`src/rtl/riscv_id_stage.sv`:
```
// riscv_id_stage: RV32I (+MUL) decoder fused with the ID/EX pipeline register.
// It adds a valid/ready handshake, load-use bubbles, flush and illegal flagging.
module riscv_id_stage #(
  parameter int XLEN       = 32,
  parameter bit ENABLE_MUL = 1'b1,
  parameter int CNT_W      = 16
) (
  input  logic             clk,
  input  logic             rst_n,
  input  logic             flush,
  input  logic             in_valid,
  output logic             in_ready,
  input  logic [XLEN-1:0]  in_pc,
  input  logic [31:0]      in_instr,
  output logic [4:0]       rs1_addr,
  output logic [4:0]       rs2_addr,
  input  logic [XLEN-1:0]  rs1_data,
  input  logic [XLEN-1:0]  rs2_data,
  output logic             out_valid,
  input  logic             out_ready,
  output logic [XLEN-1:0]  out_pc,
  output logic [XLEN-1:0]  out_rs1_data,
  output logic [XLEN-1:0]  out_rs2_data,
  output logic [4:0]       out_rd,
  output logic [XLEN-1:0]  out_imm,
  output logic [3:0]       out_alu_op,
  output logic [2:0]       out_funct3,
  output logic             out_alu_src_imm,
  output logic             out_is_load,
  output logic             out_is_store,
  output logic             out_is_branch,
  output logic             out_is_jump,
  output logic             out_reg_write,
  output logic [1:0]       out_wb_sel,
  output logic             out_illegal,
  output logic [CNT_W-1:0] stall_count
);

  localparam logic [6:0] OPC_OP_IMM = 7'b0010011;
  localparam logic [6:0] OPC_OP     = 7'b0110011;
  localparam logic [6:0] OPC_LOAD   = 7'b0000011;
  localparam logic [6:0] OPC_STORE  = 7'b0100011;
  localparam logic [6:0] OPC_BRANCH = 7'b1100011;
  localparam logic [6:0] OPC_JAL    = 7'b1101111;
  localparam logic [6:0] OPC_JALR   = 7'b1100111;
  localparam logic [6:0] OPC_LUI    = 7'b0110111;
  localparam logic [6:0] OPC_AUIPC  = 7'b0010111;

  typedef enum logic [3:0] {
    ALU_ADD = 4'd0, ALU_AND = 4'd1, ALU_OR = 4'd2, ALU_XOR = 4'd3,
    ALU_SLL = 4'd4, ALU_SRL = 4'd5, ALU_SUB = 4'd6, ALU_CMP = 4'd7,
    ALU_SRA = 4'd8, ALU_SLT = 4'd9, ALU_MUL = 4'd10, ALU_SLTU = 4'd11,
    ALU_PASSB = 4'd12
  } alu_op_e;

  typedef struct packed {
    logic [XLEN-1:0] pc;
    logic [XLEN-1:0] rs1_data;
    logic [XLEN-1:0] rs2_data;
    logic [4:0]      rd;
    logic [XLEN-1:0] imm;
    logic [3:0]      alu_op;
    logic [2:0]      funct3;
    logic            alu_src_imm;
    logic            is_load;
    logic            is_store;
    logic            is_branch;
    logic            is_jump;
    logic            reg_write;
    logic [1:0]      wb_sel;
    logic            illegal;
  } id_ex_t;

  // Shared funct3 mapping for OP and OP-IMM; alt selects SRA, sub selects SUB.
  function automatic logic [3:0] base_op(input logic [2:0] f3, input logic alt, input logic sub);
    case (f3)
      3'b000:  base_op = sub ? ALU_SUB : ALU_ADD;
      3'b001:  base_op = ALU_SLL;
      3'b010:  base_op = ALU_SLT;
      3'b011:  base_op = ALU_SLTU;
      3'b100:  base_op = ALU_XOR;
      3'b101:  base_op = alt ? ALU_SRA : ALU_SRL;
      3'b110:  base_op = ALU_OR;
      default: base_op = ALU_AND;
    endcase
  endfunction

  logic [6:0]      opcode;
  logic [6:0]      funct7;
  logic [XLEN-1:0] i_imm, s_imm, b_imm, u_imm, j_imm;
  logic [XLEN-1:0] dec_imm;
  logic [3:0]      dec_alu_op;
  logic            dec_src_imm, dec_load, dec_store, dec_branch, dec_jump;
  logic            dec_writes_rd, dec_illegal;
  logic [1:0]      dec_wb_sel;
  logic            uses_rs1, uses_rs2, advance, hazard, clear_ctrl;
  id_ex_t          id_ex_d, id_ex_q;
  logic            valid_d, valid_q;
  logic [CNT_W-1:0] stall_d, stall_q;

  assign opcode   = in_instr[6:0];
  assign funct7   = in_instr[31:25];
  assign rs1_addr = in_instr[19:15];
  assign rs2_addr = in_instr[24:20];

  assign i_imm = {{(XLEN-11){in_instr[31]}}, in_instr[30:20]};
  assign s_imm = {{(XLEN-11){in_instr[31]}}, in_instr[30:25], in_instr[11:7]};
  assign b_imm = {{(XLEN-12){in_instr[31]}}, in_instr[7], in_instr[30:25], in_instr[11:8], 1'b0};
  assign u_imm = {{(XLEN-31){in_instr[31]}}, in_instr[30:12], 12'b0};
  assign j_imm = {{(XLEN-20){in_instr[31]}}, in_instr[19:12], in_instr[20], in_instr[30:21], 1'b0};

  assign uses_rs1 = !(opcode == OPC_LUI || opcode == OPC_JAL || opcode == OPC_AUIPC);
  assign uses_rs2 = (opcode == OPC_OP || opcode == OPC_STORE || opcode == OPC_BRANCH);

  // Only a load still sitting in ID/EX can create a dependency that forwarding cannot cover.
  assign advance  = !valid_q || out_ready;
  assign hazard   = in_valid && valid_q && id_ex_q.is_load && (id_ex_q.rd != 5'd0) &&
                    ((uses_rs1 && rs1_addr == id_ex_q.rd) || (uses_rs2 && rs2_addr == id_ex_q.rd));
  assign in_ready = flush || (advance && !hazard);

  // Combinational decode of the instruction presented by fetch.
  always_comb begin
    dec_imm       = '0;
    dec_alu_op    = ALU_ADD;
    dec_src_imm   = 1'b0;
    dec_load      = 1'b0;
    dec_store     = 1'b0;
    dec_branch    = 1'b0;
    dec_jump      = 1'b0;
    dec_writes_rd = 1'b0;
    dec_wb_sel    = 2'd0;
    dec_illegal   = 1'b0;
    case (opcode)
      OPC_OP_IMM: begin
        dec_alu_op = base_op(in_instr[14:12], in_instr[30], 1'b0);
        dec_src_imm = 1'b1; dec_imm = i_imm; dec_writes_rd = 1'b1;
      end
      OPC_OP: begin
        if (funct7 == 7'b0000000 || funct7 == 7'b0100000) begin
          dec_alu_op = base_op(in_instr[14:12], in_instr[30], in_instr[30]);
          dec_writes_rd = 1'b1;
        end else if (funct7 == 7'b0000001 && ENABLE_MUL) begin
          dec_alu_op = ALU_MUL; dec_writes_rd = 1'b1;
        end else begin
          dec_illegal = 1'b1;
        end
      end
      OPC_LOAD: begin
        dec_src_imm = 1'b1; dec_imm = i_imm; dec_load = 1'b1;
        dec_writes_rd = 1'b1; dec_wb_sel = 2'd1;
      end
      OPC_STORE: begin
        dec_src_imm = 1'b1; dec_imm = s_imm; dec_store = 1'b1;
      end
      OPC_BRANCH: begin
        dec_alu_op = ALU_CMP; dec_imm = b_imm; dec_branch = 1'b1;
      end
      OPC_JAL: begin
        dec_src_imm = 1'b1; dec_imm = j_imm; dec_jump = 1'b1;
        dec_writes_rd = 1'b1; dec_wb_sel = 2'd2;
      end
      OPC_JALR: begin
        dec_src_imm = 1'b1; dec_imm = i_imm; dec_jump = 1'b1;
        dec_writes_rd = 1'b1; dec_wb_sel = 2'd2;
      end
      OPC_LUI: begin
        dec_alu_op = ALU_PASSB; dec_src_imm = 1'b1; dec_imm = u_imm; dec_writes_rd = 1'b1;
      end
      OPC_AUIPC: begin
        dec_src_imm = 1'b1; dec_imm = u_imm; dec_writes_rd = 1'b1;
      end
      default: dec_illegal = 1'b1;
    endcase
  end

  // Next-state for the ID/EX register: flush, then bubble, then capture, then drain, else hold.
  always_comb begin
    id_ex_d    = id_ex_q;
    valid_d    = valid_q;
    stall_d    = stall_q;
    clear_ctrl = 1'b0;
    if (flush) begin
      valid_d = 1'b0; clear_ctrl = 1'b1;
    end else if (advance && hazard) begin
      valid_d = 1'b0; clear_ctrl = 1'b1;
      stall_d = (&stall_q) ? stall_q : stall_q + CNT_W'(1);
    end else if (advance && in_valid) begin
      valid_d             = 1'b1;
      id_ex_d.pc          = in_pc;
      id_ex_d.rs1_data    = rs1_data;
      id_ex_d.rs2_data    = rs2_data;
      id_ex_d.rd          = dec_writes_rd ? in_instr[11:7] : 5'd0;
      id_ex_d.imm         = dec_imm;
      id_ex_d.alu_op      = dec_alu_op;
      id_ex_d.funct3      = in_instr[14:12];
      id_ex_d.alu_src_imm = dec_src_imm;
      id_ex_d.is_load     = dec_load;
      id_ex_d.is_store    = dec_store;
      id_ex_d.is_branch   = dec_branch;
      id_ex_d.is_jump     = dec_jump;
      id_ex_d.reg_write   = dec_writes_rd && (in_instr[11:7] != 5'd0);
      id_ex_d.wb_sel      = dec_wb_sel;
      id_ex_d.illegal     = dec_illegal;
    end else if (advance) begin
      valid_d = 1'b0; clear_ctrl = 1'b1;
    end
    if (clear_ctrl) begin
      id_ex_d.alu_op      = '0;
      id_ex_d.alu_src_imm = 1'b0;
      id_ex_d.is_load     = 1'b0;
      id_ex_d.is_store    = 1'b0;
      id_ex_d.is_branch   = 1'b0;
      id_ex_d.is_jump     = 1'b0;
      id_ex_d.reg_write   = 1'b0;
      id_ex_d.wb_sel      = '0;
      id_ex_d.illegal     = 1'b0;
    end
  end

  // Pipeline register and stall counter with asynchronous clear.
  always_ff @(posedge clk or negedge rst_n) begin
    if (!rst_n) begin
      id_ex_q <= '0;
      valid_q <= 1'b0;
      stall_q <= '0;
    end else begin
      id_ex_q <= id_ex_d;
      valid_q <= valid_d;
      stall_q <= stall_d;
    end
  end

  assign out_valid       = valid_q;
  assign out_pc          = id_ex_q.pc;
  assign out_rs1_data    = id_ex_q.rs1_data;
  assign out_rs2_data    = id_ex_q.rs2_data;
  assign out_rd          = id_ex_q.rd;
  assign out_imm         = id_ex_q.imm;
  assign out_alu_op      = id_ex_q.alu_op;
  assign out_funct3      = id_ex_q.funct3;
  assign out_alu_src_imm = id_ex_q.alu_src_imm;
  assign out_is_load     = id_ex_q.is_load;
  assign out_is_store    = id_ex_q.is_store;
  assign out_is_branch   = id_ex_q.is_branch;
  assign out_is_jump     = id_ex_q.is_jump;
  assign out_reg_write   = id_ex_q.reg_write;
  assign out_wb_sel      = id_ex_q.wb_sel;
  assign out_illegal     = id_ex_q.illegal;
  assign stall_count     = stall_q;

endmodule

```
`config.mk`:
```
export PLATFORM = ihp-sg13g2
export DESIGN_NAME = riscv_id_stage
export DESIGN_NICKNAME = d
export VERILOG_FILES = /design/src/rtl/riscv_id_stage.sv
export SDC_FILE = /design/constraint.sdc
export NUM_CORES = 1
export LEC_CHECK = 0
export ABC_AREA = 1
export BUFFER_PORTS_ARGS = -buffer_cell sg13g2_buf_4
export CAP_MARGIN = 20
export CORE_MARGIN = 22
export CORE_UTILIZATION = 50
export CTS_CLUSTER_DIAMETER = 100
export DETAILED_ROUTE_END_ITERATION = 12
export HOLD_SLACK_MARGIN = 0.08
export PLACE_DENSITY = 0.8
export SKIP_CTS_REPAIR_TIMING = 1
export SLEW_MARGIN = 10
export SYNTH_ARGS = -nofsm -noshare
export SYNTH_HDL_FRONTEND = slang
export SYNTH_SLANG_ARGS = --single-unit
```
`constraint.sdc`:
```
create_clock -name clk -period 1.7 [get_ports clk]
set_input_delay 0.085 -clock clk [delete_from_list [all_inputs] [get_ports clk]]
set_output_delay 0.085 -clock clk [all_outputs]
set_load 0.02 [all_outputs]
```
==> flow_summary_export.csv, run 1 <==
group,metric,value,unit
status,outcome,"finished, violations left",
status,failed_checks,"max-fanout violations, negative setup slack",
worst_setup_path,crit_path_max_fanout,7,
floorplan,nWellTaps,0,
clock_network,path_clk_slew,0.03,ns
global_route,grt_use_metal2,26.0,%
worst_setup_path,timing_worst_setup_path_type,"flip-flop to flip-flop",
worst_setup_path,crit_required,1.95,ns
worst_setup_path,cp_top_family,"simple AND/OR/NAND/NOR gates",
timing,fin_crit,1.81,ns
route,viasPerCell,6.11,
timing,drv_fanout,1,
worst_setup_path,cpPeakStageDelay,0.20,ns
floorplan,die_x,206,um
worst_setup_path,critPathBufInv,3,
floorplan,dieArea,0.0424,sq mm
clock_network,cts.sinks,164,
global_route,grt_util_metal3,17.8,%
worst_setup_path,r2r_start,"stall_count[2]",
timing,maxSlewViolCount,0,
worst_setup_path,crit_start,"stall_count[2]",
route,wl_per_cell,36.8,um
worst_setup_path,worstSetupEndpoint,"stall_count[8]",
placement,numPortBuffers,309,
global_route,grt_max_degree,17,
route,dr.pass1.iters,5,
synthesis,yosys-top-cells-area,"dfrbpq_1 61%, mux2_1 13%, nand2_1 3.5%, o21ai_1 3.4%, inv_1 2.0%",
clock_network,cts_tree,"built",
worst_setup_path,critPathLaunchType,"flip-flop",
synthesis,ys_seq_area_share,61.4,%
synthesis,syn_nets,766,
route,drtIter0Drc,590,
floorplan,boundaryPins,310,
worst_setup_path,reg2reg_depth,12,
worst_setup_path,arrival,2.05,ns
min_path,hp-class,"primary input to asynchronous set/reset pin",
final_layout,final_nets,1305,
placement,hpwl,28600,um
worst_setup_path,cp.depth,12,
floorplan,dieHeight,206,um
synthesis,syn-cell-area,0.0131,sq mm
timing,fin_skew,0.00700,ns
timing,min_period_over_period,106,%
clock_network,cts_buffers,49,
power,power_leakage,524,nW
global_route,busiest_layer,"Metal2",
synthesis,syn-instance-count,633,
synthesis,synth_cell_types,26,
global_route,grt_pass1_wl,51100,um
timing,maxSlewHeadroom,83.5,%
worst_setup_path,reg2reg_slack,-0.11,ns
floorplan,core_area,0.0256,sq mm
worst_setup_path,critPathCaptureType,"flip-flop",
floorplan,core.rowCount,42,
global_route,grt-ovfl-total,0,
synthesis,yosysTopAreaCell,"dfrbpq_1",
synthesis,syn_avg_cell_area,20.7,sq um
route,finalWirelength,43200,um
placement,placed_cell_area,0.0180,sq mm
final_layout,drive_gt1_share,35.2,%
worst_setup_path,critPathSlowestCell,"dfrbpq_2",
floorplan,initial_core_util,51.1,%
synthesis,synth_flop_cell,"dfrbpq_1",
global_route,grt_usage,10.8,%
route,antenna_left,0,
global_route,grt_pass1_vias,6526,
synthesis,yosysWarnings,1,
final_layout,area_delta_synth_final,65.7,%
clock_network,cts_buffer_depth,3,
clock_network,insertion_delay,0.37,ns
global_route,grt.metal4_usage,0.325,%
clock_network,h-tree-depth,5,
power,peakVddDrop,0.00917,V
clock_network,root_buffer,"buf_8",
timing,worst_pin_slew,0.415,ns
power,finalPower,0.0119,W
synthesis,synth_common_cells,"164 x dfrbpq_1, 96 x mux2_1, 63 x nand2_1, 49 x o21ai_1, 47 x inv_1",
power,powerDensity,546,mW/mm^2
worst_setup_path,path_cells,"inv_1 > nor3_2 > nand4_1 > nor3_2 > nand4_1 > buf_2 > nor3_2 > nand3_1 > nand2_2 > buf_4 > nand2_2 > nand2_2",
route,dr_total_vias,7176,
placement,gp_congestion,0.613,
route,drc,0,
global_route,antenna_found_initial,0,
synthesis,ys_ff_latch,164,
worst_setup_path,r2r_end,"stall_count[8]",
timing,finalSetupViolations,14,
synthesis,synth_most_common_cell,"dfrbpq_1",
timing,worst_slack,-0.105,ns
timing,fmax,554,MHz
final_layout,diodes,0,
run,cap_violations,0,
timing,hold_viol_final,0,
final_layout,final_area,0.0217,sq mm
synthesis,synth_top_area_share,61.4,%
final_layout,n_fill_cell,713,
==> worst min-delay path by stage <==
stage | startpoint | slack (ns) | cells past startpoint | endpoint
after floorplan | rst_n | 0.18 | 0 | out_alu_op[0]
after global placement | in_instr[29] | 0.27 | 3 | out_imm[9]
after detailed placement | in_instr[10] | 0.27 | 3 | out_rd[3]
after CTS | in_instr[10] | -0.12 | 3 | out_rd[3]
after global routing | rst_n | 0.09 | 2 | out_is_jump
final | rst_n | 0.09 | 2 | out_is_jump
==> state kept, by name, summed over array words and instances (netlist names) <==
register	cells
out_reg_write	1
out_wb_sel	1
out_rs1_data	32
out_is_store	1
out_rd	5
out_imm	32
out_pc	32
out_rs2_data	32
out_alu_src_imm	1
out_alu_op	4
stall_count	16
out_valid	1
out_funct3	3
out_illegal	1
out_is_jump	1
out_is_branch	1
==> cells by family after synthesis <==
group / Yosys count / synth area share [%]
AO/OA/AOI/OAI: 93 / 7.02
XOR/XNOR: 22 / 2.44
buffers and inverters: 91 / 4.82
flip-flops: 164 / 61.4
multiplexers: 96 / 13.3
AND/OR/NAND/NOR: 167 / 11.0
==> worst reg2reg max path, delay by kind of cell (launching register included) <==
family / cells / stage delay (ns)
and+or+nand+nor: 9 / 1.14
DFF: 1 / 0.20
buffers and inverters: 3 / 0.35
==> routing by layer <==
layer | wire length (um) | share of wire (%)
Metal5 | 0 | 0
Metal4 | 2440 | 5.6
Metal3 | 18100 | 42
Metal2 | 22600 | 52
==> placed cells by master (no fill, tap or decap), types with 4 or more instances in the layout <==
master,count
nand4_1,5
buf_8,39
nor3_1,17
nand2_2,22
dlygate4sd3_1,130
dfrbpq_1,162
nand2_1,63
a22oi_1,18
a21o_1,12
xnor2_1,13
o21ai_1,49
buf_4,315
mux2_1,96
buf_16,16
nor2b_1,4
buf_1,65
inv_1,51
a21oi_1,14
nor2_1,19
nand3_1,27
buf_2,16
xor2_1,9
==> metrics by stage <==
step	utilization [%]	instances	hold slack [ns]	setup WS (ns)	setup TNS, ns
after floorplan	-	633	0.182	0.0211	0
after global placement	70.1	982	0.267	0.0833	0
after detailed placement	70.1	982	0.271	-0.0415	-0.132
after CTS	76.1	1035	-0.116	-0.0488	-0.184
after global routing	84.8	1174	0.0922	-0.207	-2.68
final	84.8	1174	0.0880	-0.105	-0.756
==> power breakdown <==
group / switching (W) / total [W] / internal (W)
registers: 0.000202 / 0.00593 / 0.00573
logic: 0.000796 / 0.00179 / 0.000992
clock network: 0.00134 / 0.00414 / 0.00280
==> cell type report <==
| cell class | instances | area [sq um] | share of cell area (%) |
|---|---|---|---|
| clock buffer | 49 | 1500 | 6.93 |
| sequential | 164 | 8040 | 37.0 |
| inverter | 47 | 256 | 1.18 |
| timing repair buffer | 532 | 7450 | 34.3 |
| clock inverter | 4 | 21.8 | 0.100 |
| multi-input combinational | 378 | 4430 | 20.4 |
(Power assumes the default switching activity.)
==> inputs of run 2 (changes only) <==
--- a/config.mk
+++ b/config.mk
@@ -5,7 +5,6 @@
 export SDC_FILE = /design/constraint.sdc
 export NUM_CORES = 1
 export LEC_CHECK = 0
-export ABC_AREA = 1
 export BUFFER_PORTS_ARGS = -buffer_cell sg13g2_buf_4
 export CAP_MARGIN = 20
 export CORE_MARGIN = 22
==> run 2 against run 1 <==
The flow still finishes with violations (max-fanout violations, negative setup slack). Die area rose by 1.2%. Sequential power up 2%. Maximum frequency is 1.7% higher. Routed wire length fell by 3.4%. Register-to-register slack better by 0.05 ns. Synthesized cell count is 5.8% lower. Critical endpoint is now in_ready.
==> flow_summary_export.csv, run 2 <==
group,metric,value,unit
synthesis,syn-instance-count,596,
worst_setup_path,crit_required,1.62,ns
synthesis,synth_common_cells,"164 x dfrbpq_1, 102 x mux2_1, 53 x a21oi_1, 31 x nor2_1",
power,switchingPower,0.00238,W
route,wl_per_cell,37.2,um
global_route,grt_max_degree,17,
placement,placed_cell_area,0.0177,sq mm
final_layout,final_nets,1251,
route,drtIter0Drc,450,
synthesis,syn-cell-area,0.0133,sq mm
route,drc,0,
placement,numPortBuffers,309,
power,intPower,0.00966,W
route,dr_total_vias,6970,
synthesis,syn_nets,729,
timing,fmax,563,MHz
clock_network,cts_buffers,49,
power,combinationalPowerShare,15.9,%
final_layout,final_common_cell,"buf_4",
power,p_clk_share,34.1,%
timing,hold_viol_final,0,
final_layout,layout_common_cells,"317 x buf_4, 160 x dfrbpq_1, 129 x dlygate4sd3_1",
worst_setup_path,critPathLaunchType,"flip-flop",
worst_setup_path,crit_path_max_fanout,6,
final_layout,fin_util,83.2,%
timing,min_period_over_period,104,%
synthesis,synth_most_common_cell,"dfrbpq_1",
floorplan,dieArea,0.0429,sq mm
route,finalWirelength,41700,um
global_route,grt_usage,10.6,%
route,antenna_left,0,
clock_network,h-tree-depth,5,
status,failed_checks,"max-fanout violations, negative setup slack",
global_route,grt_pass1_vias,6341,
placement,place_worst_setup_slack,0.00409,ns
final_layout,drive_gt1_share,35.8,%
min_path,hp-class,"primary input to flip-flop",
worst_setup_path,reg2reg_depth,11,
synthesis,ys_ff_latch,164,
floorplan,initial_core_util,51.4,%
timing,finalSetupViolations,8,
timing,worst_pin_slew,0.447,ns
synthesis,yosys-top-cells-area,"dfrbpq_1 60%, mux2_1 14%, a21oi_1 3.6%, buf_8 2.3%, nor2_1 1.7%",
timing,maxSlewViolCount,0,
final_layout,final_area,0.0215,sq mm
timing,fin_skew,0.0166,ns
final_layout,area_delta_synth_final,61.8,%
power,power_leakage,542,nW
synthesis,syn_avg_cell_area,22.3,sq um
synthesis,ys_seq_area_share,60.5,%
power,p_seq_share,50.0,%
synthesis,yosysWarnings,1,
power,peakVddDrop,0.0182,V
placement,gp_congestion,0.635,
final_layout,diodes,0,
timing,fin_crit,1.77,ns
min_path,whs_path_depth,5,
clock_network,insertion_delay,0.38,ns
floorplan,core.rowCount,42,
worst_setup_path,timing_worst_setup_path_type,"flip-flop to output port",
run,cap_violations,0,
global_route,grt-ovfl-total,0,
clock_network,path_clk_slew,0.03,ns
timing,worst_slack,-0.0749,ns
floorplan,boundaryPins,310,
worst_setup_path,arrival,1.69,ns
placement,hpwl,28600,um
status,outcome,"finished, violations left",
route,dr.pass1.iters,5,
global_route,grt_pass1_wl,50100,um
synthesis,synth_top_area_share,60.5,%
timing,rsz0062_at_grt,"yes",
floorplan,nWellTaps,0,
timing,drv_fanout,1,
clock_network,cts_tree,"built",
clock_network,cts.sinks,164,
timing,fin_tns_setup,-0.197,ns
synthesis,synth_cell_types,36,
timing,maxSlewHeadroom,82.2,%
synthesis,yosysTopAreaCell,"dfrbpq_1",
power,swShare,19.8,%
floorplan,core_area,0.0258,sq mm
route,viasPerCell,6.22,
floorplan,dieHeight,207,um
clock_network,root_buffer,"buf_8",
floorplan,die_x,207,um
power,finalPower,0.0120,W
clock_network,cts_buffer_depth,3,
global_route,antenna_found_initial,0,
worst_setup_path,critPathCaptureType,"output port",
synthesis,synth_flop_cell,"dfrbpq_1",
power,powerDensity,560,mW/mm^2
-- run 2: cell count changes after synthesis, sizes merged, moves of 9 or more --
cell,delta
nor4,+9
nor2,+13
a21oi,+40
inv,-23
o21ai,-29
nand2,-63
nor3,-12
-- run 2: power groups by stage --
stage	Sequential, W	Combinational, W	Clock, W
3_3_place_gp	0.00601	0.00164	0
2_1_floorplan	0.00625	0.000428	0
6_report	0.00602	0.00192	0.00410
4_1_cts	0.00600	0.00168	0.00406
5_1_grt	0.00605	0.00202	0.00427
3_5_place_dp	0.00603	0.00167	0
-- run 2: logic make-up after synthesis --
family	share of synthesized area, %
AOI/OAI and AO/OA	6.62
xor gates and xnor gates	2.62
buffers and inverters	6.16
DFF	60.5
muxes	13.9
and+or+nand+nor	10.2
-- run 2: area by class of cell --
type	count	area, sq um
clock buffers	49	1500
clock inverters	4	21.8
fillers	761	4330
inverters	24	131
multi-input cells	357	4440
flip-flops and latches	164	8040
repair buffers	522	7370
-- run 2: stage by stage --
stage / instances / hold slack [ns]
3_3_place_gp: 932 / 0.261
3_5_place_dp: 932 / 0.265
2_1_floorplan: 596 / 0.182
5_1_grt: 1120 / 0.0696
6_report: 1120 / 0.0874
4_1_cts: 985 / -0.138
-- run 2: worst paths after layout --
| path | start | end | slack [ns] |
|---|---|---|---|
| min in group asynchronous | rst_n | out_alu_op[1] | 0.33 |
| worst min-delay path | in_instr[1] | out_alu_op[0] | 0.09 |
| worst max-delay path | out_rd[3] | in_ready | -0.07 |
| worst max register to register | out_rd[3] | out_imm[10] | -0.06 |
| worst min register to register | out_alu_op[3] | out_alu_op[3] | 0.29 |
| max in group asynchronous | rst_n | out_rs2_data[11] | 0.69 |
-- run 2: worst max-delay path, cell delays in order (launching register included) --
cell and delay (ns):
dfrbpq_2 0.20, buf_8 0.08, xnor2_1 0.09, nand4_1 0.16
nor4_2 0.23, a22oi_1 0.14, buf_4 0.12, buf_8 0.08
a21o_1 0.12, buf_4 0.09
-- run 2: metal layers --
layer	routed length (um)	GRT usage [%]
Metal5	11	0
Metal4	1930	0.239
Metal3	16500	16.8
Metal2	23300	26.5
==> inputs of run 3 (changes only) <==
--- a/config.mk
+++ b/config.mk
@@ -8,12 +8,10 @@
 export BUFFER_PORTS_ARGS = -buffer_cell sg13g2_buf_4
 export CAP_MARGIN = 20
 export CORE_MARGIN = 22
-export CORE_UTILIZATION = 50
+export CORE_UTILIZATION = 40
 export CTS_CLUSTER_DIAMETER = 100
 export DETAILED_ROUTE_END_ITERATION = 12
-export HOLD_SLACK_MARGIN = 0.08
-export PLACE_DENSITY = 0.8
-export SKIP_CTS_REPAIR_TIMING = 1
+export PLACE_DENSITY = 0.66
 export SLEW_MARGIN = 10
 export SYNTH_ARGS = -nofsm -noshare
 export SYNTH_HDL_FRONTEND = slang
==> run 3 against run 2 <==
The flow finishes with violations (max-fanout violations). Setup slack improved by 0.10 ns. Routed wire length fell by 9.0%. Sequential share of layout area rose by 0.29 points. Largest cell class unchanged.
==> flow_summary_export.csv, run 3 (same netlist as run 2, synthesis figures left out) <==
group,metric,value,unit
status,outcome,"finished, violations left",
status,failed_checks,"max-fanout violations",
power,combinationalPowerShare,15.7,%
worst_setup_path,crit_required,1.62,ns
timing,maxSlewHeadroom,86.2,%
floorplan,core.rowCount,48,
route,drc,0,
clock_network,cts_tree,"built",
worst_setup_path,critPathLaunchType,"flip-flop",
final_layout,n_fill_cell,1496,
floorplan,dieHeight,226,um
timing,hold_viol_final,0,
power,peakVddDrop,0.00754,V
route,viasPerCell,5.67,
power,intPower,0.00965,W
final_layout,layout_common_cells,"312 x buf_4, 164 x dfrbpq_1, 123 x dlygate4sd3_1",
floorplan,initial_core_util,40.3,%
final_layout,drive_gt1_share,35.6,%
timing,fin_crit,1.67,ns
worst_setup_path,r2r_start,"out_rd[3]",
final_layout,final_area,0.0213,sq mm
global_route,grt_pass1_vias,6875,
timing,drv_fanout,1,
timing,maxSlewViolCount,0,
floorplan,nWellTaps,0,
placement,hpwl,28400,um
power,p_clk_share,34.2,%
power,switchingPower,0.00230,W
min_path,whs_path_depth,3,
clock_network,cts_buffer_depth,3,
route,antenna_left,0,
power,p_seq_share,50.1,%
global_route,grt-ovfl-total,0,
min_path,hp-class,"primary input to flip-flop",
clock_network,cts_buffers,49,
worst_setup_path,cpPeakStageDelay,0.18,ns
clock_network,root_buffer,"buf_8",
power,swShare,19.2,%
timing,min_period_over_period,98.4,%
worst_setup_path,crit_path_max_fanout,6,
clock_network,cts.sinks,164,
final_layout,final_common_cell,"buf_4",
floorplan,die_x,226,um
placement,numPortBuffers,309,
global_route,grt_usage,9.83,%
worst_setup_path,path_cells,"buf_1 > xnor2_1 > nand4_1 > nor4_2 > a22oi_1 > buf_4 > buf_1 > a21o_1 > buf_4",
timing,worst_pin_slew,0.347,ns
timing,finalSetupViolations,0,
worst_setup_path,arrival,1.59,ns
timing,worst_slack,0.0278,ns
final_layout,area_delta_synth_final,60.4,%
worst_setup_path,reg2reg_depth,9,
clock_network,insertion_delay,0.38,ns
route,dr_total_vias,6290,
global_route,antenna_found_initial,0,
worst_setup_path,crit_start,"out_rd[1]",
placement,place_worst_setup_slack,0.0279,ns
power,power_leakage,968,nW
global_route,grt_pass1_wl,55400,um
route,wl_per_cell,34.2,um
global_route,grt_max_degree,17,
placement,placed_cell_area,0.0178,sq mm
run,cap_violations,0,
timing,fin_skew,0.00941,ns
worst_setup_path,critPathSlowestCell,"dfrbpq_1",
clock_network,h-tree-depth,5,
worst_setup_path,critPathCaptureType,"output port",
final_layout,final_nets,1240,
placement,gp_congestion,0.614,
clock_network,path_clk_slew,0.03,ns
timing,fmax,598,MHz
floorplan,dieArea,0.0512,sq mm
min_path,hold_start,"in_instr[5]",
route,dr.pass1.iters,4,
timing,rsz0062_at_grt,"yes",
worst_setup_path,reg2reg_slack,0.09,ns
power,powerDensity,560,mW/mm^2
worst_setup_path,timing_worst_setup_path_type,"flip-flop to output port",
floorplan,boundaryPins,310,
route,drtIter0Drc,245,
route,finalWirelength,37900,um
final_layout,diodes,0,
floorplan,core_area,0.0330,sq mm
==> run 3: what timing repair did <==
item	in CTS	in global routing
hold buffers	123	0
endpoints found under the hold margin	139	0
gates resized for setup	0	7
setup endpoints to repair	0	41
setup buffers	0	1
==> run 3: power groups by stage <==
stage	Sequential (W)	Clock [W]	Combinational, W
CTS	0.00597	0.00412	0.00187
global route	0.00602	0.00431	0.00198
detailed placement	0.00601	0	0.00168
global placement	0.00600	0	0.00166
finish	0.00598	0.00409	0.00187
floorplan	0.00625	0	0.000428
==> run 3: metal layers <==
metal   GRT usage, %  wire length, um
Metal4        0.0691              553
Metal2          24.7            20500
Metal5             0                0
Metal3          15.5            16900
==> run 3: layout make-up <==
class / count / area (sq um) / share of cell area [%]
Inverter: 24 / 131 / 0.613
Sequential cell: 164 / 8030 / 37.7
Multi-Input combinational cell: 357 / 4440 / 20.8
Timing Repair Buffer: 511 / 7190 / 33.7
Clock inverter: 4 / 21.8 / 0.102
Clock buffer: 49 / 1500 / 7.05
==> run 3: final timing paths <==
kind | end
hold / removal | out_alu_op[3]
setup / recovery | in_ready
max in group asynchronous | out_rs1_data[30]
hold reg to reg | stall_count[10]
min in group asynchronous | out_rs2_data[9]
setup reg to reg | out_rd[4]
==> run 3: critical path, delay by kind of cell (launching register included) <==
family / cells / cell delay, ns
compound gates: 2 / 0.24
xor+xnor: 1 / 0.11
buf+inv: 4 / 0.42
flops: 1 / 0.18
simple gates: 2 / 0.27
==> run 3: metrics by stage <==
stage          power (W)  hold WS [ns]  setup TNS, ns  std cells  utilization (%)
2_1_floorplan    0.00667         0.182              0        596                -
3_3_place_gp     0.00767         0.264              0        932             53.8
3_5_place_dp     0.00768         0.267              0        932             53.8
4_1_cts           0.0120       0.00189              0       1108             64.5
5_1_grt           0.0123        0.0153         -0.339       1109             64.6
6_report          0.0119        0.0185              0       1109             64.6
